This design was run with a modified .lib file in place of the original IHP SG13G2 PDK's. Gate delays, capacitances and power were changed (see the excerpt below), so these are not the results of the original IHP SG13G2. The PDK's .lef, .gds and wire RC files are unchanged.

### config.mk
export PLATFORM = ihp-sg13g2
export DESIGN_NAME = cache_addr_sequencer_flat
export DESIGN_NICKNAME = d
export VERILOG_FILES = /design/src/rtl/cache_addr_sequencer_pkg.sv /design/src/rtl/cache_addr_sequencer_if.sv /design/src/rtl/cache_addr_sequencer_split.sv /design/src/rtl/cache_addr_sequencer.sv /design/src/flat_wrapper.sv
export SDC_FILE = /design/constraint.sdc
export NUM_CORES = 1
export LEC_CHECK = 0
export BUFFER_PORTS_ARGS = -buffer_cell sg13g2_buf_1
export CAP_MARGIN = 20
export CORE_MARGIN = 20
export CORE_UTILIZATION = 40
export DETAILED_ROUTE_END_ITERATION = 8
export GPL_TIMING_DRIVEN = 0
export LIB_FILES = /design/modified/sg13g2_stdcell_typ_1p20V_25C.lib
export PLACE_DENSITY = 0.64
export RECOVER_POWER = 25
export SLEW_MARGIN = 15
export SYNTH_ARGS = -nofsm -noshare
export SYNTH_HDL_FRONTEND = slang
export SYNTH_HIERARCHICAL = 1
export SYNTH_SLANG_ARGS = --single-unit
### constraint.sdc
create_clock -name clk -period 2.3 [get_ports clk]
set_input_delay 0.46 -clock clk [delete_from_list [all_inputs] [get_ports clk]]
set_output_delay 0.46 -clock clk [all_outputs]
set_load 0.05 [all_outputs]
### src/rtl/cache_addr_sequencer_pkg.sv
// Shared cache geometry: default sizes, derived field widths, FSM state type and address helpers.
package cache_geom_pkg;

    localparam int unsigned DEF_ADDR_W     = 32;
    localparam int unsigned DEF_LINE_BYTES = 64;
    localparam int unsigned DEF_NUM_SETS   = 128;
    localparam int unsigned DEF_WORD_BYTES = 4;

    localparam int unsigned DEF_OFF_W = $clog2(DEF_LINE_BYTES);
    localparam int unsigned DEF_IDX_W = $clog2(DEF_NUM_SETS);
    localparam int unsigned DEF_TAG_W = DEF_ADDR_W - DEF_IDX_W - DEF_OFF_W;
    localparam int unsigned DEF_WB_W  = $clog2(DEF_WORD_BYTES);
    localparam int unsigned DEF_WPL   = DEF_LINE_BYTES / DEF_WORD_BYTES;
    localparam int unsigned DEF_WRD_W = $clog2(DEF_WPL);

    typedef struct packed {
        logic [DEF_TAG_W-1:0] tag;
        logic [DEF_IDX_W-1:0] index;
        logic [DEF_OFF_W-1:0] offset;
    } addr_fields_t;

    typedef enum logic [1:0] {
        S_IDLE,
        S_SINGLE,
        S_BURST
    } seq_state_t;

    function automatic logic [DEF_WRD_W-1:0] word_of(input logic [DEF_OFF_W-1:0] offset);
        return DEF_WRD_W'(offset >> DEF_WB_W);
    endfunction

    function automatic logic [DEF_ADDR_W-1:0] line_base(input logic [DEF_ADDR_W-1:0] addr);
        return addr & ~(DEF_ADDR_W'(DEF_LINE_BYTES - 1));
    endfunction

endpackage

### src/rtl/cache_addr_sequencer_if.sv
// Request/beat handshake bundle between the request mux (master) and the address sequencer (slave).
import cache_geom_pkg::*;

interface cache_addr_sequencer_if #(
    parameter int unsigned ADDR_W = DEF_ADDR_W,
    parameter int unsigned TAG_W  = DEF_TAG_W,
    parameter int unsigned IDX_W  = DEF_IDX_W,
    parameter int unsigned OFF_W  = DEF_OFF_W,
    parameter int unsigned WRD_W  = DEF_WRD_W
);
    logic              in_valid;
    logic              in_ready;
    logic [ADDR_W-1:0] in_addr;
    logic              in_burst;
    logic              out_valid;
    logic              out_ready;
    logic [TAG_W-1:0]  out_tag;
    logic [IDX_W-1:0]  out_index;
    logic [OFF_W-1:0]  out_offset;
    logic [WRD_W-1:0]  out_word;
    logic              out_first;
    logic              out_last;
    logic              out_misalign;

    modport master (
        output in_valid, in_addr, in_burst, out_ready,
        input  in_ready, out_valid, out_tag, out_index, out_offset,
               out_word, out_first, out_last, out_misalign
    );

    modport slave (
        input  in_valid, in_addr, in_burst, out_ready,
        output in_ready, out_valid, out_tag, out_index, out_offset,
               out_word, out_first, out_last, out_misalign
    );
endinterface

### src/rtl/cache_addr_sequencer_split.sv
// Combinational split of a byte address into tag / index / line offset plus word-misalignment flag.
import cache_geom_pkg::*;

module addr_field_split #(
    parameter int unsigned ADDR_W = DEF_ADDR_W,
    parameter int unsigned TAG_W  = DEF_TAG_W,
    parameter int unsigned IDX_W  = DEF_IDX_W,
    parameter int unsigned OFF_W  = DEF_OFF_W,
    parameter int unsigned WB_W   = DEF_WB_W
) (
    input  logic [ADDR_W-1:0] addr,
    output logic [TAG_W-1:0]  tag,
    output logic [IDX_W-1:0]  index,
    output logic [OFF_W-1:0]  offset,
    output logic              misalign
);
    assign tag    = addr[ADDR_W-1 -: TAG_W];
    assign index  = addr[OFF_W +: IDX_W];
    assign offset = addr[OFF_W-1:0];

    // Byte-sized words can never be misaligned.
    if (WB_W == 0) begin : g_no_wb
        assign misalign = 1'b0;
    end else begin : g_wb
        assign misalign = |addr[WB_W-1:0];
    end
endmodule

### src/rtl/cache_addr_sequencer.sv
// Registered cache address decode stage: single-beat decode or critical-word-first whole-line bursts.
import cache_geom_pkg::*;

module cache_addr_sequencer #(
    parameter int unsigned ADDR_W     = DEF_ADDR_W,
    parameter int unsigned LINE_BYTES = DEF_LINE_BYTES,
    parameter int unsigned NUM_SETS   = DEF_NUM_SETS,
    parameter int unsigned WORD_BYTES = DEF_WORD_BYTES
) (
    input logic                  clk,
    input logic                  rst_n,
    cache_addr_sequencer_if.slave bus
);
    localparam int unsigned OFF_W = $clog2(LINE_BYTES);
    localparam int unsigned IDX_W = $clog2(NUM_SETS);
    localparam int          TAG_S = int'(ADDR_W) - int'(IDX_W) - int'(OFF_W);
    localparam int unsigned TAG_W = ADDR_W - IDX_W - OFF_W;
    localparam int unsigned WB_W  = $clog2(WORD_BYTES);
    localparam int unsigned WPL   = LINE_BYTES / WORD_BYTES;
    localparam int unsigned WRD_W = $clog2(WPL);

    if ((LINE_BYTES == 0) || ((LINE_BYTES & (LINE_BYTES - 1)) != 0)) begin : g_bad_line
        $error("LINE_BYTES must be a power of 2");
    end
    if ((NUM_SETS < 2) || ((NUM_SETS & (NUM_SETS - 1)) != 0)) begin : g_bad_sets
        $error("NUM_SETS must be a power of 2 and at least 2");
    end
    if ((WORD_BYTES == 0) || ((WORD_BYTES & (WORD_BYTES - 1)) != 0)) begin : g_bad_word
        $error("WORD_BYTES must be a power of 2");
    end
    if (LINE_BYTES < 2 * WORD_BYTES) begin : g_bad_wpl
        $error("LINE_BYTES must hold at least two words");
    end
    if (TAG_S < 1) begin : g_bad_tag
        $error("geometry leaves no tag bits");
    end

    logic [TAG_W-1:0] f_tag;
    logic [IDX_W-1:0] f_index;
    logic [OFF_W-1:0] f_offset;
    logic             f_misalign;

    addr_field_split #(
        .ADDR_W (ADDR_W),
        .TAG_W  (TAG_W),
        .IDX_W  (IDX_W),
        .OFF_W  (OFF_W),
        .WB_W   (WB_W)
    ) u_split (
        .addr     (bus.in_addr),
        .tag      (f_tag),
        .index    (f_index),
        .offset   (f_offset),
        .misalign (f_misalign)
    );

    seq_state_t       state;
    logic [WRD_W-1:0] cnt;
    logic [TAG_W-1:0] tag_q;
    logic [IDX_W-1:0] index_q;
    logic [OFF_W-1:0] offset_q;
    logic [WRD_W-1:0] word_q;
    logic             first_q;
    logic             misalign_q;

    logic             vld;
    logic             last;
    logic             consume;
    logic             ready;
    logic             accept;
    logic [WRD_W-1:0] word_nx;

    always_comb begin
        vld     = (state != S_IDLE);
        last    = (state == S_SINGLE) || ((state == S_BURST) && (cnt == '0));
        consume = vld && bus.out_ready;
        ready   = rst_n && ((state == S_IDLE) || (consume && last));
        accept  = bus.in_valid && ready;
        word_nx = word_q + 1'b1;
    end

    // Back-to-back accept takes priority over the final consume so the new request loads with no bubble.
    always_ff @(posedge clk) begin
        if (!rst_n) begin
            state      <= S_IDLE;
            cnt        <= '0;
            tag_q      <= '0;
            index_q    <= '0;
            offset_q   <= '0;
            word_q     <= '0;
            first_q    <= 1'b0;
            misalign_q <= 1'b0;
        end else if (accept) begin
            tag_q      <= f_tag;
            index_q    <= f_index;
            offset_q   <= f_offset;
            word_q     <= WRD_W'(f_offset >> WB_W);
            first_q    <= 1'b1;
            misalign_q <= f_misalign;
            if (bus.in_burst && !f_misalign) begin
                state <= S_BURST;
                cnt   <= WRD_W'(WPL - 1);
            end else begin
                state <= S_SINGLE;
                cnt   <= '0;
            end
        end else if (consume) begin
            if (last) begin
                state <= S_IDLE;
            end else begin
                word_q   <= word_nx;
                offset_q <= OFF_W'(word_nx) << WB_W;
                cnt      <= cnt - 1'b1;
                first_q  <= 1'b0;
            end
        end
    end

    assign bus.in_ready     = ready;
    assign bus.out_valid    = vld;
    assign bus.out_tag      = tag_q;
    assign bus.out_index    = index_q;
    assign bus.out_offset   = offset_q;
    assign bus.out_word     = word_q;
    assign bus.out_first    = first_q;
    assign bus.out_last     = last;
    assign bus.out_misalign = misalign_q;
endmodule

### src/flat_wrapper.sv
// flat-port wrapper written by rule: the top's interface ports become plain ports
module cache_addr_sequencer_flat 
#(
    parameter int unsigned ADDR_W     = DEF_ADDR_W,
    parameter int unsigned LINE_BYTES = DEF_LINE_BYTES,
    parameter int unsigned NUM_SETS   = DEF_NUM_SETS,
    parameter int unsigned WORD_BYTES = DEF_WORD_BYTES
)
  (clk, rst_n, bus_in_valid, bus_in_addr, bus_in_burst, bus_out_ready, bus_in_ready, bus_out_valid, bus_out_tag, bus_out_index, bus_out_offset, bus_out_word, bus_out_first, bus_out_last, bus_out_misalign);
  cache_addr_sequencer_if #(.ADDR_W(ADDR_W)) bus_i ();
  input logic clk;
  input logic rst_n;
  input wire logic [$bits(bus_i.in_valid)-1:0] bus_in_valid;
  input wire logic [$bits(bus_i.in_addr)-1:0] bus_in_addr;
  input wire logic [$bits(bus_i.in_burst)-1:0] bus_in_burst;
  input wire logic [$bits(bus_i.out_ready)-1:0] bus_out_ready;
  output wire logic [$bits(bus_i.in_ready)-1:0] bus_in_ready;
  output wire logic [$bits(bus_i.out_valid)-1:0] bus_out_valid;
  output wire logic [$bits(bus_i.out_tag)-1:0] bus_out_tag;
  output wire logic [$bits(bus_i.out_index)-1:0] bus_out_index;
  output wire logic [$bits(bus_i.out_offset)-1:0] bus_out_offset;
  output wire logic [$bits(bus_i.out_word)-1:0] bus_out_word;
  output wire logic [$bits(bus_i.out_first)-1:0] bus_out_first;
  output wire logic [$bits(bus_i.out_last)-1:0] bus_out_last;
  output wire logic [$bits(bus_i.out_misalign)-1:0] bus_out_misalign;
  assign bus_i.in_valid = bus_in_valid;
  assign bus_i.in_addr = bus_in_addr;
  assign bus_i.in_burst = bus_in_burst;
  assign bus_i.out_ready = bus_out_ready;
  assign bus_in_ready = bus_i.in_ready;
  assign bus_out_valid = bus_i.out_valid;
  assign bus_out_tag = bus_i.out_tag;
  assign bus_out_index = bus_i.out_index;
  assign bus_out_offset = bus_i.out_offset;
  assign bus_out_word = bus_i.out_word;
  assign bus_out_first = bus_i.out_first;
  assign bus_out_last = bus_i.out_last;
  assign bus_out_misalign = bus_i.out_misalign;
  cache_addr_sequencer #(.ADDR_W(ADDR_W), .LINE_BYTES(LINE_BYTES), .NUM_SETS(NUM_SETS), .WORD_BYTES(WORD_BYTES)) u_core (.clk(clk), .rst_n(rst_n), .bus(bus_i));
endmodule
### ihp-sg13g2_excerpts/config.mk
# Excerpt of ihp-sg13g2/config.mk
# A value set with ?= is a default, which the design's own settings replace.
export DONT_USE_CELLS += \
sg13g2_lgcp_1 \
sg13g2_sighold \
sg13g2_slgcp_1 \
sg13g2_dfrbp_2
export IO_PLACER_V ?= Metal2
export IO_PLACER_H ?= Metal3
export CORE_MARGIN ?= 17.5
export PLACE_DENSITY ?= 0.65
export MIN_ROUTING_LAYER    ?= Metal2
export MAX_ROUTING_LAYER    ?= Metal5
### ihp-sg13g2_excerpts/tech.lef
# Excerpt of ihp-sg13g2/lef/sg13g2_tech.lef
LAYER Metal1
  TYPE ROUTING ;
  DIRECTION HORIZONTAL ;
  PITCH 0.42 ;
  WIDTH 0.16 ;
END Metal1
LAYER Metal2
  TYPE ROUTING ;
  DIRECTION VERTICAL ;
  PITCH 0.48 ;
  WIDTH 0.20 ;
END Metal2
LAYER Metal3
  TYPE ROUTING ;
  DIRECTION HORIZONTAL ;
  PITCH 0.42 ;
  WIDTH 0.20 ;
END Metal3
LAYER Metal4
  TYPE ROUTING ;
  DIRECTION VERTICAL ;
  PITCH 0.48 ;
  WIDTH 0.20 ;
END Metal4
LAYER Metal5
  TYPE ROUTING ;
  DIRECTION HORIZONTAL ;
  PITCH 0.42 ;
  WIDTH 0.20 ;
END Metal5
# Excerpt of ihp-sg13g2/lef/sg13g2_stdcell.lef
SITE CoreSite
  CLASS CORE ;
  SIZE 0.48 BY 3.78 ;
END CoreSite
### ihp-sg13g2_excerpts/setRC.tcl
# Excerpt of ihp-sg13g2/setRC.tcl
# kohm/um and pF/um, for estimates until the routed wires are extracted.
set_layer_rc -layer Metal2 -resistance 2.53519E-03 -capacitance 1.69121E-04
set_layer_rc -layer Metal3 -resistance 1.54329E-03 -capacitance 1.82832E-04
set_layer_rc -layer Metal4 -resistance 6.31424E-04 -capacitance 1.66454E-04
set_layer_rc -layer Metal5 -resistance 6.84051E-04 -capacitance 8.57431E-05
set_wire_rc -signal -resistance 2.07259E-03 -capacitance 1.73072E-04
set_wire_rc -clock -resistance 2.48603E-03 -capacitance 1.44812E-04
### ihp-sg13g2_excerpts/modified/cells.lib
/* Modified .lib (not the original IHP SG13G2 values) */
/* Excerpt of the modified library that the flow read. It holds, for a selection of cell families,
   the type with the most instances after synthesis of run 1. It also covers part of the worst setup
   path after layout of run 1. Some of that path's arcs have their delay table, with only the index
   points near the path's slews and loads. Where several tables fit an arc's edges, the slowest sets
   its delay; tables that set no delay on this path are left out. Further tables are examples, with
   their first few index points only. Other cells, attributes and tables are omitted. */
/* /design/modified/sg13g2_stdcell_typ_1p20V_25C.lib (modified) */
library (sg13g2_stdcell_typ_1p20V_25C) {
  delay_model : table_lookup;
  capacitive_load_unit (1,pf);
  leakage_power_unit : "1pW";
  time_unit : "1ns";
  voltage_unit : "1V";
  input_threshold_pct_fall : 50;
  input_threshold_pct_rise : 50;
  nom_voltage : 1.2;
  output_threshold_pct_fall : 50;
  output_threshold_pct_rise : 50;
  slew_lower_threshold_pct_fall : 20;
  slew_lower_threshold_pct_rise : 20;
  slew_upper_threshold_pct_fall : 80;
  slew_upper_threshold_pct_rise : 80;
  power_lut_template (POWER_7x7ds1) {
    variable_1 : input_transition_time;
    variable_2 : total_output_net_capacitance;
  }
  lu_table_template (TIMING_DELAY_7x7ds1) {
    variable_1 : input_net_transition;
    variable_2 : total_output_net_capacitance;
  }
  power_lut_template (passive_POWER_7x1ds1) {
    variable_1 : input_transition_time;
  }
  cell (sg13g2_a21oi_1) {
    area : 9.072;
    cell_leakage_power : 148.82;
    pin (Y) {
      direction : "output";
      function : "!((A1*A2)+B1)";
      timing () {
        related_pin : "A1";
        timing_sense : negative_unate;
        timing_type : combinational;
        cell_rise (TIMING_DELAY_7x7ds1) {
          index_1 ("0.0186, 0.0966, 0.174");
          index_2 ("0.001, 0.0234");
          values ( \
            "0.0440956, 0.167981", \
            "0.0682889, 0.198492", \
            "0.0815324, 0.224145" \
          );
        }
      }
    }
    pin (A1) {
      direction : "input";
      capacitance : 0.00289336;
      rise_capacitance : 0.00286648;
      fall_capacitance : 0.00292024;
    }
    pin (A2) {
      direction : "input";
      capacitance : 0.00292751;
      rise_capacitance : 0.00297199;
      fall_capacitance : 0.00288303;
    }
    pin (B1) {
      direction : "input";
      capacitance : 0.00276316;
      rise_capacitance : 0.00283085;
      fall_capacitance : 0.00269548;
    }
  }
  cell (sg13g2_and2_1) {
    area : 9.072;
    cell_leakage_power : 244.946;
    pin (X) {
      direction : "output";
      function : "(A*B)";
      timing () {
        related_pin : "A";
        timing_sense : positive_unate;
        timing_type : combinational;
        cell_rise (TIMING_DELAY_7x7ds1) {
          index_1 ("0.0186, 0.0966");
          index_2 ("0.001, 0.0234, 0.039");
          values ( \
            "0.0682864, 0.139134, 0.184149", \
            "0.101442, 0.173292, 0.218228" \
          );
        }
      }
    }
    pin (A) {
      direction : "input";
      capacitance : 0.0021866;
      rise_capacitance : 0.00218816;
      fall_capacitance : 0.00218504;
    }
    pin (B) {
      direction : "input";
      capacitance : 0.00218106;
      rise_capacitance : 0.00222697;
      fall_capacitance : 0.00213516;
    }
  }
  cell (sg13g2_buf_1) {
    area : 7.2576;
    cell_leakage_power : 132.38;
    pin (X) {
      direction : "output";
      function : "A";
      timing () {
        related_pin : "A";
        timing_sense : positive_unate;
        timing_type : combinational;
        cell_rise (TIMING_DELAY_7x7ds1) {
          index_1 ("0.0186, 0.0966, 0.174, 0.3294");
          index_2 ("0.001, 0.0234, 0.039, 0.0648, 0.108");
          values ( \
            "0.0397607, 0.092252, 0.127113, 0.184655, 0.280775", \
            "0.0663794, 0.119382, 0.1543, 0.211752, 0.308019", \
            "0.0830304, 0.136623, 0.171474, 0.229023, 0.325162", \
            "0.106326, 0.162163, 0.196949, 0.254238, 0.350263" \
          );
        }
      }
      internal_power () {
        related_pin : "A";
        rise_power (POWER_7x7ds1) {
          index_1 ("0.0186, 0.0966, 0.174");
          index_2 ("0.001, 0.0234");
          values ( \
            "0.0103431, 0.0110852", \
            "0.00985192, 0.0104602", \
            "0.00992068, 0.0103669" \
          );
        }
      }
    }
    pin (A) {
      direction : "input";
      capacitance : 0.00242183;
      rise_capacitance : 0.00245322;
      fall_capacitance : 0.00239043;
    }
  }
  cell (sg13g2_dfrbpq_1) {
    area : 48.9888;
    cell_leakage_power : 546.252;
    pin (Q) {
      direction : "output";
      function : "IQ";
      timing () {
        related_pin : "CLK";
        timing_sense : non_unate;
        timing_type : rising_edge;
        cell_rise (TIMING_DELAY_7x7ds1) {
          index_1 ("0.0186, 0.0966, 0.174");
          index_2 ("0.001, 0.0234");
          values ( \
            "0.134428, 0.190538", \
            "0.166739, 0.223344", \
            "0.188815, 0.245315" \
          );
        }
      }
    }
    pin (CLK) {
      direction : "input";
      capacitance : 0.00315744;
      rise_capacitance : 0.00338506;
      fall_capacitance : 0.00289187;
      internal_power () {
        rise_power (passive_POWER_7x1ds1) {
          index_1 ("0.0186, 0.0966, 0.174");
          values ( \
            "0.0118201, 0.0114067, 0.011435" \
          );
        }
      }
    }
    pin (D) {
      direction : "input";
      capacitance : 0.00161837;
      rise_capacitance : 0.00160686;
      fall_capacitance : 0.00162988;
    }
    pin (RESET_B) {
      direction : "input";
      capacitance : 0.00579879;
      rise_capacitance : 0.00581011;
      fall_capacitance : 0.00578935;
    }
    ff (IQ,IQN) {
      clear : "RESET_B'";
      clocked_on : "CLK";
      next_state : "D";
    }
  }
  cell (sg13g2_inv_1) {
    area : 5.4432;
    cell_leakage_power : 99.5451;
    pin (Y) {
      direction : "output";
      function : "!(A)";
      timing () {
        related_pin : "A";
        timing_sense : negative_unate;
        timing_type : combinational;
        cell_rise (TIMING_DELAY_7x7ds1) {
          index_1 ("0.0186, 0.0966, 0.174");
          index_2 ("0.001, 0.0234, 0.039");
          values ( \
            "0.0158348, 0.0653706, 0.0986655", \
            "0.0306717, 0.0980818, 0.132703", \
            "0.0380837, 0.123993, 0.162652" \
          );
        }
      }
    }
    pin (A) {
      direction : "input";
      capacitance : 0.00263805;
      rise_capacitance : 0.00268566;
      fall_capacitance : 0.00259045;
    }
  }
  cell (sg13g2_mux2_1) {
    area : 18.144;
    cell_leakage_power : 485.288;
    pin (X) {
      direction : "output";
      function : "(!S*A0)+(S*A1)";
      timing () {
        related_pin : "A0";
        timing_sense : positive_unate;
        timing_type : combinational;
        cell_rise (TIMING_DELAY_7x7ds1) {
          index_1 ("0.0186, 0.0966, 0.174");
          index_2 ("0.001, 0.0234");
          values ( \
            "0.0886492, 0.167891", \
            "0.128499, 0.208114", \
            "0.155616, 0.236233" \
          );
        }
      }
    }
    pin (A0) {
      direction : "input";
      capacitance : 0.00358691;
      rise_capacitance : 0.00364168;
      fall_capacitance : 0.00353212;
    }
    pin (A1) {
      direction : "input";
      capacitance : 0.00372115;
      rise_capacitance : 0.0037757;
      fall_capacitance : 0.00366659;
    }
    pin (S) {
      direction : "input";
      capacitance : 0.0065149;
      rise_capacitance : 0.0065746;
      fall_capacitance : 0.0064552;
    }
  }
  cell (sg13g2_nand3_1) {
    area : 9.072;
    cell_leakage_power : 87.1848;
    pin (Y) {
      direction : "output";
      function : "!(A*B*C)";
      timing () {
        related_pin : "A";
        timing_sense : negative_unate;
        timing_type : combinational;
        cell_rise (TIMING_DELAY_7x7ds1) {
          index_1 ("0.0186, 0.0966");
          index_2 ("0.001, 0.0234");
          values ( \
            "0.022032, 0.076873", \
            "0.042393, 0.113836" \
          );
        }
      }
    }
    pin (A) {
      direction : "input";
      capacitance : 0.00319654;
      rise_capacitance : 0.00323647;
      fall_capacitance : 0.00315662;
    }
    pin (B) {
      direction : "input";
      capacitance : 0.00334053;
      rise_capacitance : 0.00345755;
      fall_capacitance : 0.00322352;
    }
    pin (C) {
      direction : "input";
      capacitance : 0.00330688;
      rise_capacitance : 0.00344128;
      fall_capacitance : 0.00317248;
    }
  }
  cell (sg13g2_nor2_1) {
    area : 7.2576;
    cell_leakage_power : 126.873;
    pin (Y) {
      direction : "output";
      function : "!(A+B)";
      timing () {
        related_pin : "A";
        timing_sense : negative_unate;
        timing_type : combinational;
        cell_rise (TIMING_DELAY_7x7ds1) {
          index_1 ("0.0186, 0.0966");
          index_2 ("0.001, 0.0234");
          values ( \
            "0.0482401, 0.198855", \
            "0.0754522, 0.234646" \
          );
        }
      }
    }
    pin (A) {
      direction : "input";
      capacitance : 0.003588;
      rise_capacitance : 0.00355437;
      fall_capacitance : 0.00362163;
    }
    pin (B) {
      direction : "input";
      capacitance : 0.00344449;
      rise_capacitance : 0.00353147;
      fall_capacitance : 0.0033575;
    }
  }
  cell (sg13g2_o21ai_1) {
    area : 9.072;
    cell_leakage_power : 140.57;
    pin (Y) {
      direction : "output";
      function : "!((A1+A2)*B1)";
      timing () {
        related_pin : "B1";
        timing_sense : negative_unate;
        timing_type : combinational;
        when : "(!A1 * A2)";
        cell_fall (TIMING_DELAY_7x7ds1) {
          index_1 ("0.0966, 0.174, 0.3294");
          index_2 ("0.001, 0.0234");
          values ( \
            "0.0436209, 0.140169", \
            "0.053003, 0.168859", \
            "0.0650067, 0.2131" \
          );
        }
      }
      internal_power () {
        related_pin : "B1";
        rise_power (POWER_7x7ds1) {
          index_1 ("0.0186, 0.0966");
          index_2 ("0.001, 0.0234");
          values ( \
            "0.00205411, 0.00267701", \
            "0.00186809, 0.00239073" \
          );
        }
      }
    }
    pin (A1) {
      direction : "input";
      capacitance : 0.00380985;
      rise_capacitance : 0.00391452;
      fall_capacitance : 0.00370518;
    }
    pin (A2) {
      direction : "input";
      capacitance : 0.00377488;
      rise_capacitance : 0.00398612;
      fall_capacitance : 0.00356364;
    }
    pin (B1) {
      direction : "input";
      capacitance : 0.00362688;
      rise_capacitance : 0.00372857;
      fall_capacitance : 0.00352519;
    }
  }
  cell (sg13g2_or2_1) {
    area : 9.072;
    cell_leakage_power : 214.854;
    pin (X) {
      direction : "output";
      function : "(A+B)";
      timing () {
        related_pin : "A";
        timing_sense : positive_unate;
        timing_type : combinational;
        cell_rise (TIMING_DELAY_7x7ds1) {
          index_1 ("0.0186, 0.0966, 0.174");
          index_2 ("0.001, 0.0234, 0.039");
          values ( \
            "0.0434024, 0.0942026, 0.127646", \
            "0.0720184, 0.123222, 0.156706", \
            "0.0904727, 0.142345, 0.175798" \
          );
        }
      }
    }
    pin (A) {
      direction : "input";
      capacitance : 0.00259219;
      rise_capacitance : 0.00258227;
      fall_capacitance : 0.0026021;
    }
    pin (B) {
      direction : "input";
      capacitance : 0.00241198;
      rise_capacitance : 0.00246641;
      fall_capacitance : 0.00235753;
    }
  }
  cell (sg13g2_tiehi) {
    area : 7.2576;
    cell_leakage_power : 72.002;
    pin (L_HI) {
      direction : "output";
      function : "1";
    }
  }
  cell (sg13g2_xor2_1) {
    area : 14.5152;
    cell_leakage_power : 293.859;
    pin (X) {
      direction : "output";
      function : "(A^B)";
      timing () {
        related_pin : "A";
        timing_sense : non_unate;
        timing_type : combinational;
        cell_rise (TIMING_DELAY_7x7ds1) {
          index_1 ("0.0186, 0.0966, 0.174");
          index_2 ("0.001, 0.0234");
          values ( \
            "0.038172, 0.123934", \
            "0.0567707, 0.145449", \
            "0.0681525, 0.16356" \
          );
        }
      }
    }
    pin (A) {
      direction : "input";
      capacitance : 0.00557291;
      rise_capacitance : 0.00563924;
      fall_capacitance : 0.00550657;
    }
    pin (B) {
      direction : "input";
      capacitance : 0.00498154;
      rise_capacitance : 0.00506027;
      fall_capacitance : 0.00490282;
    }
  }
}
Results with the modified .lib:
# Cells and area after synthesis of run 1, for the excerpt's cell types

Cells by type:

| cell                          | number | total area (µm²) |
|---|---|---|
| buf_1                         | 42     | 304.8 |
| dfrbpq_1                      | 40     | 1959.6 |
| o21ai_1                       | 38     | 344.7 |
| inv_1                         | 33     | 179.6 |
| nand3_1                       | 32     | 290.3 |
| a21oi_1                       | 14     | 127.0 |
| nor2_1                        | 9      | 65.3 |
| xor2_1                        | 3      | 43.5 |
| or2_1                         | 3      | 27.2 |
| mux2_1                        | 1      | 18.1 |
| and2_1                        | 1      | 9.1 |
| tiehi                         | 1      | 7.3 |
| types not in the excerpt (14) | 37     | 439.1 |
| all cells                     | 254    | 3815.7 |

# Cell delays on the worst setup path of the routed design of run 1

Extracted parasitics: loads include the wires, and delays are computed at the effective capacitance, not at the whole load.

Path type: input port to output port
Input arrival: 0.4600 ns

Arcs:

| cell    | timing arc | edge in and out | input wire delay (ns) | input slew (ns) | fanout | load (pF) | cell delay (ns) | arrival at the output (ns) |
|---|---|---|---|---|---|---|---|---|
| buf_1   | A -> X     | rise -> rise    | 0.0000                | 0.0001          | 2      | 0.0081    | 0.0500          | 0.5101 |
| buf_1   | A -> X     | rise -> rise    | 0.0001                | 0.0329          | 3      | 0.0148    | 0.0769          | 0.5871 |
| buf_1   | A -> X     | rise -> rise    | 0.0001                | 0.0546          | 8      | 0.0408    | 0.1433          | 0.7305 |
| buf_1   | A -> X     | rise -> rise    | 0.0007                | 0.1370          | 3      | 0.0135    | 0.1047          | 0.8359 |
| buf_1   | A -> X     | rise -> rise    | 0.0001                | 0.0522          | 8      | 0.0460    | 0.1541          | 0.9900 |
| o21ai_1 | B1 -> Y    | rise -> fall    | 0.0003                | 0.1538          | 1      | 0.0033    | 0.0621          | 1.0525 |
| inv_1   | A -> Y     | fall -> rise    | 0.0000                | 0.0462          | 1      | 0.0033    | 0.0269          | 1.0794 |
| buf_1   | A -> X     | rise -> rise    | 0.0000                | 0.0206          | 1      | 0.0550    | 0.1628          | 1.2422 |

Arrival time: 1.2433 ns
Required time: 1.8400 ns
Setup slack: 0.5967 ns

Results with the modified .lib:
==> results.md, run 1 <==
- Status: finished, final reports clean
- Vias in the first global route: ~1,900
- Syn avg cell area: 15.0 sq um
- DP Area: between 4000 and 5000 sq um
- Wire length of the first global-routing pass: 12.1 mm
- Worst Max-Slew Pin Slew: between 200 and 300 ps
- Synthesized area: around 3800 sq um
- Post-CTS resize count: 0
- Setup crit start kind: input pin
- Post-detailed-route count of antenna-violating nets: 0
- Number of diodes: 0
- CP endpoint kind: output pin
- GRT Metal2 Usage: between 10% and 20%
- Area grow syn2layout: 22.1%
- Row cnt: 25
- Reg clk slew, reported paths: approximately 30 ps
- Buf+Inv Stages, Crit Path: 7
- Register area: ~2000 sq um
- DP HPWL: about 6.4 mm
- Grt peak-use layer: Metal2
- Min-delay worst type: reg -> reg
- Worst Path Max Fanout: 8
- Critical path's top delay family: buffers and inverters
- Final hold slack: 245 ps
- Full die area: 19,000 sq um
- Total CTS buffers: 9
- Final Cell Area: 4660 sq um
- Initial antenna violation count: 0
- # setup viols final: 0
- Pre-CTS setup slack: 567 ps
- Register area share after synthesis: between 50% and 60%
- Total Routing Usage GR: 5.84%
- Final max-slew violation count: 0
- Final Power: around 1.9 mW
- CORE AREA: around 9000 sq um
- Setup repair bufs after CTS: 0
- Gate Count Post-Synth: ~250
- Final-stage net count: 400
- #FFs+latches synth: 40
- Endpoints failing hold: 0
- Starting Density: 41.4%
- Die Span X: 138 microns
- CP max-delay cell: buf_1
- Routed WL: between 7 and 8 mm
- Filler cell count in the final layout: approximately 560
- DRT iter0 DRCs: 71
- Power per cell area: ~400 nW/um^2
- Most frequent CP cell: buf_1
- Max incr delay on CP: about 160 ps
- DR DRC count: 0
- Final TNS setup: 0 ps
- Root buf cell: buf_4
- Period utilization: 74.1%
- Worst Slack Setup Final: slightly below 600 ps
- Max frequency: roughly 590 MHz
- Ys Warns: 5
- Total gr overflow: 0
- Rel. slew slack: around nine tenths
- Max-fanout violation count: 0
- Metal3 Use GR: 8.78%
- GP Congestion: roughly 0.53
- Lkg Pwr: roughly 370 nW
- Metal4 GRT Util: 0%
- Port buffer count: 47
- Layout Skew: around 2.6 ps
- MaxCap Viol Count: 0
- Io pins: 78
- Hold buffer count at cts: 0
- Largest net degree at the start of global routing: 9
- Multi-input logic area: 1270 sq um
- Via-to-Cell Ratio: around 4.8
- Die Y: between 100 and 150 microns
- Period minus WS final: roughly 1700 ps
- WL per Instance: between 20 and 25 microns
- Share of layout cells above drive strength 1: between 6 and 7%
- Critical Path RT: approximately 1800 ps
- CTS tree: built
- Skew-Pair Late Insertion Delay: between 150 and 200 ps
- Num Clock Sinks: 40
- Routed via count: 1,750
- Clock Tree Buf Depth: 2
- Yosys cell types: 26
- H-tree depth: 3
- DRT Pass-1 Iters: 4
- CP Class: in -> out
- N_taps: 0
- RSZ-0062 raised after global routing: false
- Critical-path cell list: buf_1 -> buf_1 -> buf_1 -> buf_1 -> buf_1 -> o21ai_1 -> inv_1 -> buf_1
- Arrival time worst endpoint: approximately 1200 ps
- VDD IR max: roughly 2500 uV
worst register-to-register path, delay by kind of cell (launching register included):
| kind | cells | stage delay (ps) |
|---|---|---|
| and+or+nand+nor | 3 | 380 |
| AOI/OAI and AO/OA | 2 | 140 |
| buffers and inverters | 4 | 500 |
| DFF | 1 | 220 |
state kept, by name, summed over array words and instances (netlist names):
name and cells:
u_core/bus.out_index 7, u_core/bus.out_first 1, u_core/bus.out_offset 6, u_core/cnt 4
u_core/bus.out_tag 19, u_core/bus.out_misalign 1, u_core/state 2
cells by family after synthesis:
family | synth area share, %
xor gates and xnor gates | 1.52
other | 0.190
muxes | 0.476
DFF | 51.4
AOI/OAI and AO/OA | 14.5
buffers and inverters | 15.2
and+or+nand+nor | 16.7
report_power, final:
group	switching (mW)	internal [mW]	total, mW
logic	0.220	0.125	0.345
registers	0.0241	1.09	1.12
clock network	0.162	0.261	0.423
synth_stat cells:
| cell type | count | area, sq um |
|---|---|---|
| nor2_1 | 9 | 65.3 |
| or4_1 | 1 | 14.5 |
| nor3_2 | 3 | 49.0 |
| buf_1 | 42 | 305 |
| xor2_1 | 3 | 43.5 |
| nand2b_1 | 1 | 9.07 |
| a21oi_2 | 3 | 43.5 |
| a21oi_1 | 14 | 127 |
| or2_1 | 3 | 27.2 |
| buf_4 | 5 | 72.6 |
| nor4_2 | 1 | 21.8 |
| or2_2 | 1 | 10.9 |
| a21o_1 | 3 | 38.1 |
| buf_8 | 1 | 23.6 |
| xnor2_1 | 1 | 14.5 |
| nand2_1 | 9 | 65.3 |
| or3_1 | 1 | 12.7 |
| inv_1 | 33 | 180 |
| mux2_1 | 1 | 18.1 |
| nand3_1 | 32 | 290 |
| and2_1 | 1 | 9.07 |
| nor3_1 | 4 | 36.3 |
| dfrbpq_1 | 40 | 1960 |
| tiehi | 1 | 7.26 |
| o21ai_1 | 38 | 345 |
| nor2b_1 | 3 | 27.2 |
area by class of cell:
type,instances,area share (%)
Clock buffer,9,2.80
Sequential cell,40,42.1
Tie cell,40,6.23
Buffer,48,8.61
Timing Repair Buffer,59,9.19
Multi-Input combinational cell,132,27.2
Inverter,33,3.86
layer usage:
layer,routed length [microns],part of all wire [%],vias up
Metal4,49,0.63,0
Metal3,3240,42,17
Metal1,-,-,1007
Metal2,4460,58,726
Metal5,0,0,-
cell usage in the layout, fill, tap and decap left out, drive strengths merged:
cell	netlist	layout
dfrbpq	40	40
or4	1	1
a21oi	17	17
tiehi	1	40
nor3	7	7
or3	1	1
and2	1	1
nor2	9	9
xor2	3	3
a21o	3	3
buf	48	116
nor4	1	1
nand3	32	32
nor2b	3	3
o21ai	38	38
nand2	9	9
mux2	1	1
xnor2	1	1
or2	4	4
nand2b	1	1
inv	33	33
stage by stage:
| stage | utilization, % | std cells |
|---|---|---|
| final | 50.6 | 361 |
| after CTS | 50.6 | 361 |
| after global routing | 50.6 | 361 |
| after global placement | 48.2 | 340 |
| after floorplan | - | 293 |
| after detailed placement | 49.2 | 352 |
worst paths after layout:
| check | startpoint | end | slack [ps] | cells after the start |
|---|---|---|---|---|
| setup reg to reg | u_core/state[0]$_SDFFE_PN0P_ | u_core/bus.out_tag[11]$_SDFFE_PN0P_ | 950 | 9 |
| hold reg to reg | u_core/bus.out_index[6]$_SDFFE_PN0P_ | u_core/bus.out_index[6]$_SDFFE_PN0P_ | 240 | 2 |
| setup / recovery | rst_n | bus_in_ready | 600 | 8 |
| hold / removal | u_core/bus.out_index[6]$_SDFFE_PN0P_ | u_core/bus.out_index[6]$_SDFFE_PN0P_ | 240 | 2 |
Power figures use the tool's default switching activity.
==> inputs of run 2 (changes only) <==
- ABC_AREA: unset -> 1
- PLACE_DENSITY: 0.64 -> 0.67
- clock period: 2.3 -> 1.5 ns (I/O delays scaled with it)
Results with the modified .lib:
==> run 2 against run 1 <==
  * Hold slack better by 5.2 ps
  * Synthesized cell count down 0.79%
  * Global-route usage down 0.058 points
  * Sequential share of layout area up 1.3 points
  * Wire length down 3.8%
  * Count of clock-buffer cells in the layout unchanged
  * Cell count down 0.83%
  * Critical path depth up 4
  * Clock skew about the same
  * Largest cell class unchanged
  * Largest power group unchanged
  * Highest routed layer unchanged
==> results.md, run 2 <==
- Top cells by area, synth: dfrbpq_1 53%, nand3_1 8.4%, o21ai_1 8.4% (was dfrbpq_1 51%, o21ai_1 9.0%, buf_1 8.0%)
- Final Cell Area: 4520 sq um (was 4660 sq um)
- Total CTS buffers: 9 (unchanged)
- CTS tree: built (unchanged)
- # setup viols final: 0 (unchanged)
- GRT Metal2 Usage: 15.2% (was 15.4%)
- Row cnt: 24 (was 25)
- Max-fanout violation count: 0 (unchanged)
- GP Congestion: 0.538 (was 0.529)
- Predominant post-synthesis flop cell: dfrbpq_1 (unchanged)
- Final-stage net count: 397 (was 400)
- Final TNS setup: 0 ps (unchanged)
- Final Power: 2.72 mW (was 1.88 mW)
- Commonest cells in the netlist: 41 x buf_1, 40 x dfrbpq_1, 38 x inv_1, 34 x nand3_1, 34 x o21ai_1 (was 42 x buf_1, 40 x dfrbpq_1, 38 x o21ai_1, 33 x inv_1, 32 x nand3_1)
- Skew-Pair Late Insertion Delay: 180 ps (about the same)
- Share of layout cells above drive strength 1: 6.15% (was 6.37%)
- H-tree depth: 3 (unchanged)
- Period minus WS final: roughly 1300 ps
- Max frequency: about 750 MHz
- Metal4 GRT Util: 0% (unchanged)
- Yosys cell types: 19 (was 26)
- Final max-slew violation count: 0 (unchanged)
- Starting Density: 42.5% (was 41.4%)
- Initial antenna violation count: 0 (unchanged)
- Clk pwr share: 23.8% (was 22.5%)
- Power per cell area: 602 nW/um^2 (was 404 nW/um^2)
- MaxCap Viol Count: 0 (unchanged)
- #FFs+latches synth: 40 (unchanged)
- DRT iter0 DRCs: 69 (was 71)
- Most frequent cells in the layout: 99 x buf_1, 40 x dfrbpq_1, 40 x tiehi, 38 x inv_1 (was 101 x buf_1, 40 x dfrbpq_1, 40 x tiehi, 38 x o21ai_1, 33 x inv_1)
- Endpoints failing hold: 0 (unchanged)
- Ys Warns: 5 (unchanged)
- Area grow syn2layout: 22.6% (was 22.1%)
- Final hold slack: 250 ps (was 245 ps)
- Filler cell count in the final layout: 554 (was 555)
- Status: finished, final reports clean (unchanged)
- VDD IR max: 4880 uV (was 2540 uV)
- Hold buffer count at cts: 0 (unchanged)
- Wire length of the first global-routing pass: 11.4 mm (was 12.1 mm)
- Arrival time worst endpoint: 1410 ps (was 1240 ps)
- Synth top area share: 53.1% (was 51.4%)
- Vias in the first global route: 1,696 (was 1,878)
- Setup repair bufs after CTS: 0 (unchanged)
- Critical Path RT: 1560 ps (was 1840 ps)
- WL per Instance: 20.8 microns (was 21.5 microns)
- Reg clk slew, reported paths: 40 ps (was 30 ps)
- Root buf cell: buf_4 (unchanged)
- Top-count cell post-synth: buf_1 (unchanged)
- DR DRC count: 0 (unchanged)
- Largest register FFs: 19 (unchanged)
- Cell taking the most area after synthesis: dfrbpq_1 (unchanged)
- Post-detailed-route count of antenna-violating nets: 0 (unchanged)
- CP Class: reg -> reg (was in -> out)
- Post-CTS resize count: 0 (unchanged)
- Clock Tree Buf Depth: 2 (unchanged)
- Die Span X: 136 microns (was 138 microns)
- Num Clock Sinks: 40 (unchanged)
- Synthesized area: 3690 sq um (was 3820 sq um)
- Gate Count Post-Synth: 252 (was 254)
- Commonest non-fill, non-tap cell in the layout: buf_1 (unchanged)
- Lkg Pwr: 327 nW (was 370 nW)
- Full die area: 18,500 sq um (was 19,000 sq um)
- Io pins: 78 (unchanged)
- Int Pwr: 2.19 mW (was 1.48 mW)
- Routed WL: 7.46 mm (was 7.76 mm)
- Period utilization: 89.4%
- Layout Skew: 2.93 ps (was 2.61 ps)
- Die Y: 136 microns (was 138 microns)
- Comb pwr share: 14.9% (was 18.3%)
- CORE AREA: 8670 sq um (was 9210 sq um)
- DP Area: 4390 sq um (was 4530 sq um)
- Sw Ratio: 19.5% (was 21.6%)
- Total gr overflow: 0 (unchanged)
- Syn avg cell area: 14.6 sq um (was 15.0 sq um)
- Rel. slew slack: 90.6% (was 89.4%)
- Largest net degree at the start of global routing: 9 (unchanged)
- Psw: 0.530 mW (was 0.406 mW)
- Register area share after synthesis: 53.1% (was 51.4%)
- Sequential power share: 61.3% (was 59.2%)
- Number of diodes: 0 (unchanged)
- Grt peak-use layer: Metal2 (unchanged)
- Min-delay worst type: reg -> reg (unchanged)
- Setup crit start kind: flop (was input pin)
- Via-to-Cell Ratio: 4.61 (was 4.85)
- Total Routing Usage GR: 5.78% (was 5.84%)
- RSZ-0062 raised after global routing: false (unchanged)
- Worst Max-Slew Pin Slew: 235 ps (was 266 ps)
- Routed via count: 1,652 (was 1,750)
- DRT Pass-1 Iters: 4 (unchanged)
- Metal3 Use GR: 8.66% (was 8.78%)
- Worst Path Max Fanout: 8 (unchanged)
- CP endpoint kind: flop (was output pin)
- N_taps: 0 (unchanged)
- Port buffer count: 47 (unchanged)
- DP HPWL: 6.09 mm (was 6.38 mm)
[run 2: cell count changes after synthesis, sizes merged, moves of 5 or more]
cell,delta
nand2,+19
a21oi,-5
nor2,-5
inv,+8
nor3,-7
[run 2: stage by stage]
step	worst slack, ps	instances	util, %
after floorplan	353	291	-
after global placement	448	338	49.7
after detailed placement	158	349	50.7
after CTS	138	358	52.2
after global routing	9.57	358	52.2
final	159	358	52.2
[run 2: final timing paths]
kind                                                          start                                  end  slack [ps]  cells after the start
worst max-delay path                     u_core/cnt[0]$_SDFFE_PN0P_   u_core/bus.out_tag[1]$_SDFFE_PN0P_         160                     12
worst min register to register  u_core/bus.out_tag[12]$_SDFFE_PN0P_  u_core/bus.out_tag[12]$_SDFFE_PN0P_         250                      2
worst max register to register           u_core/cnt[0]$_SDFFE_PN0P_   u_core/bus.out_tag[1]$_SDFFE_PN0P_         160                     12
worst min-delay path            u_core/bus.out_tag[12]$_SDFFE_PN0P_  u_core/bus.out_tag[12]$_SDFFE_PN0P_         250                      2
[run 2: layout make-up]
type / count / area [sq um] / share of cell area (%)
Tie cell: 40 / 290 / 6.42
Multi-Input combinational cell: 122 / 1100 / 24.4
Timing Repair Buffer: 58 / 421 / 9.31
Sequential cell: 40 / 1960 / 43.3
Buffer: 48 / 388 / 8.59
Inverter: 41 / 229 / 5.06
Clock buffer: 9 / 131 / 2.89
[run 2: worst max-delay path, stage by stage, from the launching register on]
cell,delay (ps)
dfrbpq_1,180
nor2_2,120
nand4_1,100
nand2_1,60
a21oi_1,70
inv_1,30
nand3_1,60
buf_4,90
buf_4,70
buf_1,130
buf_4,90
buf_1,130
o21ai_1,100
[run 2: cells by family after synthesis]
group                  synth area share [%]
AO/OA/AOI/OAI                          11.7
XOR/XNOR                               2.76
buffers and inverters                  16.7
flip-flops                             53.1
other                                 0.197
AND/OR/NAND/NOR                        15.5
[run 2: layer usage]
metal	wire length [microns]	up-vias
Metal4	74	0
Metal5	0	-
Metal3	3270	8
Metal1	-	969
Metal2	4120	675
[run 2: power groups by stage]
stage	sequential (mW)	clock [mW]	combinational (mW)
after CTS	1.67	0.669	0.411
after global routing	1.67	0.705	0.439
final	1.67	0.648	0.407
after floorplan	1.79	0	0.192
after global placement	1.68	0	0.395
after detailed placement	1.68	0	0.410
==> inputs of run 3 (changes only) <==
- CAP_MARGIN: 20 -> 10
- SETUP_SLACK_MARGIN: unset -> 0.2
Results with the modified .lib:
==> run 3 against run 2 <==
  * Global-route usage hardly changed
  * Non-clock buffer count grew 1
  * Fmax is 12% higher
  * Flip-flop and latch count is the same
  * Core utilization rose by 0.33 points
  * Setup slack better by 150 ps
  * Total power up 0.36%
  * Count of clock-buffer cells in the layout stayed put
  * Cell count increased by 0.28%
  * Combinational power increased by 2%
  * Sequential share of layout area is 0.24 points lower
  * Wire length grew 0.16%
  * Largest cell class unchanged
  * Largest power group unchanged
==> results.md, run 3 (synthesis results as in run 2) <==
- Status: finished, final reports clean (unchanged)
- GP Congestion: 0.538 (unchanged)
- Lkg Pwr: 327 nW (about the same)
- # setup viols final: 0 (unchanged)
- RR Startpoint: u_core/cnt[1]$_SDFFE_PN0P_ (was u_core/cnt[0]$_SDFFE_PN0P_)
- Die Span X: 136 microns (unchanged)
- Full die area: 18,500 sq um (unchanged)
- Setup crit start kind: flop (unchanged)
- Rel. slew slack: 90.4% (was 90.6%)
- Worst Slack Setup Final: 306 ps (was 159 ps)
- Final max-slew violation count: 0 (unchanged)
- Arrival time worst endpoint: 890 ps (was 1410 ps)
- Period utilization: 79.6% (was 89.4%)
- Via-to-Cell Ratio: 4.60 (was 4.61)
- CTS tree: built (unchanged)
- Routed via count: 1,651 (was 1,652)
- Endpoints failing hold: 0 (unchanged)
- Period minus WS final: 1190 ps (was 1340 ps)
- Final TNS setup: 0 ps (unchanged)
- Post-detailed-route count of antenna-violating nets: 0 (unchanged)
- Reg-to-reg slack, setup: 320 ps (was 160 ps)
- DP HPWL: 6.09 mm (unchanged)
- Largest register FFs: 19 (unchanged)
- CP endpoint kind: output pin (was flop)
- Commonest non-fill, non-tap cell in the layout: buf_1 (unchanged)
- WL per Instance: 20.8 microns (about the same)
- Most frequent cells in the layout: 95 x buf_1, 40 x tiehi, 39 x dfrbpq_1, 38 x inv_1 (was 99 x buf_1, 40 x dfrbpq_1, 40 x tiehi, 38 x inv_1)
- VDD IR max: 4910 uV (was 4880 uV)
- Sequential power share: 61.1% (was 61.3%)
- Total gr overflow: 0 (unchanged)
- Die Y: 136 microns (unchanged)
- Skew-Pair Late Insertion Delay: 180 ps (about the same)
- Wire length of the first global-routing pass: 11.4 mm (about the same)
- Initial antenna violation count: 0 (unchanged)
- Pre-CTS setup slack: 158 ps (unchanged)
- H-tree depth: 3 (unchanged)
- Max frequency: 837 MHz (was 746 MHz)
- DR DRC count: 0 (unchanged)
- Area grow syn2layout: 23.4% (was 22.6%)
- WL Metal2: 4.11 mm (was 4.12 mm)
- CP Class: reg -> out (was reg -> reg)
- Largest net degree at the start of global routing: 9 (unchanged)
- Row cnt: 24 (unchanged)
- MaxCap Viol Count: 0 (unchanged)
- Layout Skew: 3.52 ps (was 2.93 ps)
- Max-fanout violation count: 0 (unchanged)
- Final-stage net count: 398 (was 397)
- DRT iter0 DRCs: 64 (was 69)
- Clk pwr share: 23.8% (about the same)
- Psw: 0.532 mW (was 0.530 mW)
- Int Pwr: 2.20 mW (was 2.19 mW)
- Clock Tree Buf Depth: 2 (unchanged)
- Total Routing Usage GR: 5.77% (was 5.78%)
- Power per cell area: 600 nW/um^2 (was 602 nW/um^2)
- RSZ-0062 raised after global routing: false (unchanged)
- Reg2reg path depth: 12 (unchanged)
- Io pins: 78 (unchanged)
- DRT Pass-1 Iters: 4 (unchanged)
- Comb pwr share: 15.2% (was 14.9%)
- Root buf cell: buf_4 (unchanged)
- Vias in the first global route: 1,691 (was 1,696)
- Critical path endpoint: bus_out_last (was u_core/bus.out_tag[1]$_SDFFE_PN0P_)
- DP Area: 4390 sq um (unchanged)
- Reg-to-reg endpoint: u_core/bus.out_tag[1]$_SDFFE_PN0P_ (unchanged)
- Starting Density: 42.5% (unchanged)
- CORE AREA: 8670 sq um (unchanged)
- Worst Max-Slew Pin Slew: 240 ps (was 235 ps)
- Number of diodes: 0 (unchanged)
- Min-delay worst type: reg -> reg (unchanged)
- Critical Path RT: 1200 ps (was 1560 ps)
- Num Clock Sinks: 40 (unchanged)
- Routed WL: 7.48 mm (was 7.46 mm)
- Reg clk slew, reported paths: 30 ps (was 40 ps)
- Total CTS buffers: 9 (unchanged)
- Final Cell Area: 4550 sq um (was 4520 sq um)
- Sw Ratio: 19.5% (about the same)
- Crit. Startpoint: u_core/cnt[1]$_SDFFE_PN0P_ (was u_core/cnt[0]$_SDFFE_PN0P_)
- Port buffer count: 47 (unchanged)
- Metal4 Wirelength: 100 microns (was 74 microns)
- Metal3 wire len: 3.26 mm (was 3.27 mm)
- N_taps: 0 (unchanged)
- Filler cell count in the final layout: 549 (was 554)
- Register area: 1960 sq um (about the same)
- Worst Path Max Fanout: 3 (was 8)
- Multi-input logic area: 1110 sq um (was 1100 sq um)
- Hold buffer count at cts: 0 (unchanged)
- Share of layout cells above drive strength 1: 8.08% (was 6.15%)
==> run 3: cell types whose count changed in the layout (fill, tap and decap cells not counted) <==
cell and delta:
buf_4 +1, buf_2 +4, a21oi_2 +1, buf_1 -4, dfrbpq_1 -1, dfrbpq_2 +1
a21oi_1 -1
==> run 3: timing repair <==
item / 4_1_cts / 5_1_grt
gates resized for setup: 2 / 6
cloned: 0 / 0
pin swaps: 0 / 2
setup buffers: 0 / 1
setup endpoints to repair: 16 / 20
==> run 3: cell type report <==
class,instances,area share [%]
inverters,41,5.02
flip-flops and latches,40,43.1
plain buffers,48,8.53
clock buffers,9,2.87
tie cells,40,6.38
multi-input cells,122,24.4
repair buffers,59,9.73
==> run 3: power groups by stage <==
stage | Sequential, mW | Clock, mW | Combinational (mW)
detailed placement | 1.68 | 0 | 0.410
global placement | 1.68 | 0 | 0.395
global route | 1.67 | 0.705 | 0.447
CTS | 1.67 | 0.669 | 0.412
floorplan | 1.79 | 0 | 0.192
finish | 1.67 | 0.649 | 0.414
==> run 3: metal layers <==
| layer | global-route usage, % | share of wire, % |
|---|---|---|
| Metal3 | 8.64 | 44 |
| Metal2 | 15.2 | 55 |
| Metal4 | 0 | 1.3 |
| Metal5 | 0 | 0 |
==> run 3: how the worst min path moves through the flow <==
stage / startpoint / endpoint / slack, ps / depth (start not counted)
6_report: u_core/bus.out_tag[12]$_SDFFE_PN0P_ / u_core/bus.out_tag[12]$_SDFFE_PN0P_ / 250 / 2
2_1_floorplan: u_core/cnt[3]$_SDFFE_PN0P_ / u_core/cnt[3]$_SDFFE_PN0P_ / 240 / 2
3_5_place_dp: u_core/bus.out_index[0]$_SDFFE_PN0P_ / u_core/bus.out_index[0]$_SDFFE_PN0P_ / 250 / 2
4_1_cts: bus_in_addr[11] / u_core/bus.out_index[5]$_SDFFE_PN0P_ / 250 / 3
3_3_place_gp: u_core/bus.out_tag[4]$_SDFFE_PN0P_ / u_core/bus.out_tag[4]$_SDFFE_PN0P_ / 240 / 2
5_1_grt: bus_in_addr[8] / u_core/bus.out_index[2]$_SDFFE_PN0P_ / 240 / 3
==> run 3: critical path: stages (launching register included) <==
cell      delay (ps)
dfrbpq_1         170
nor2_2           100
nand4_1          110
nand2_1           60
inv_1             40
nor2_1           100
buf_2            140
==> run 3: stage by stage <==
stage	hold WS (ps)	util, %	instances	total power [mW]
finish	250	52.5	359	2.73
global route	244	52.5	359	2.83
CTS	249	52.2	358	2.75
detailed placement	246	50.7	349	2.09
global placement	240	49.7	338	2.08
floorplan	244	-	291	1.98
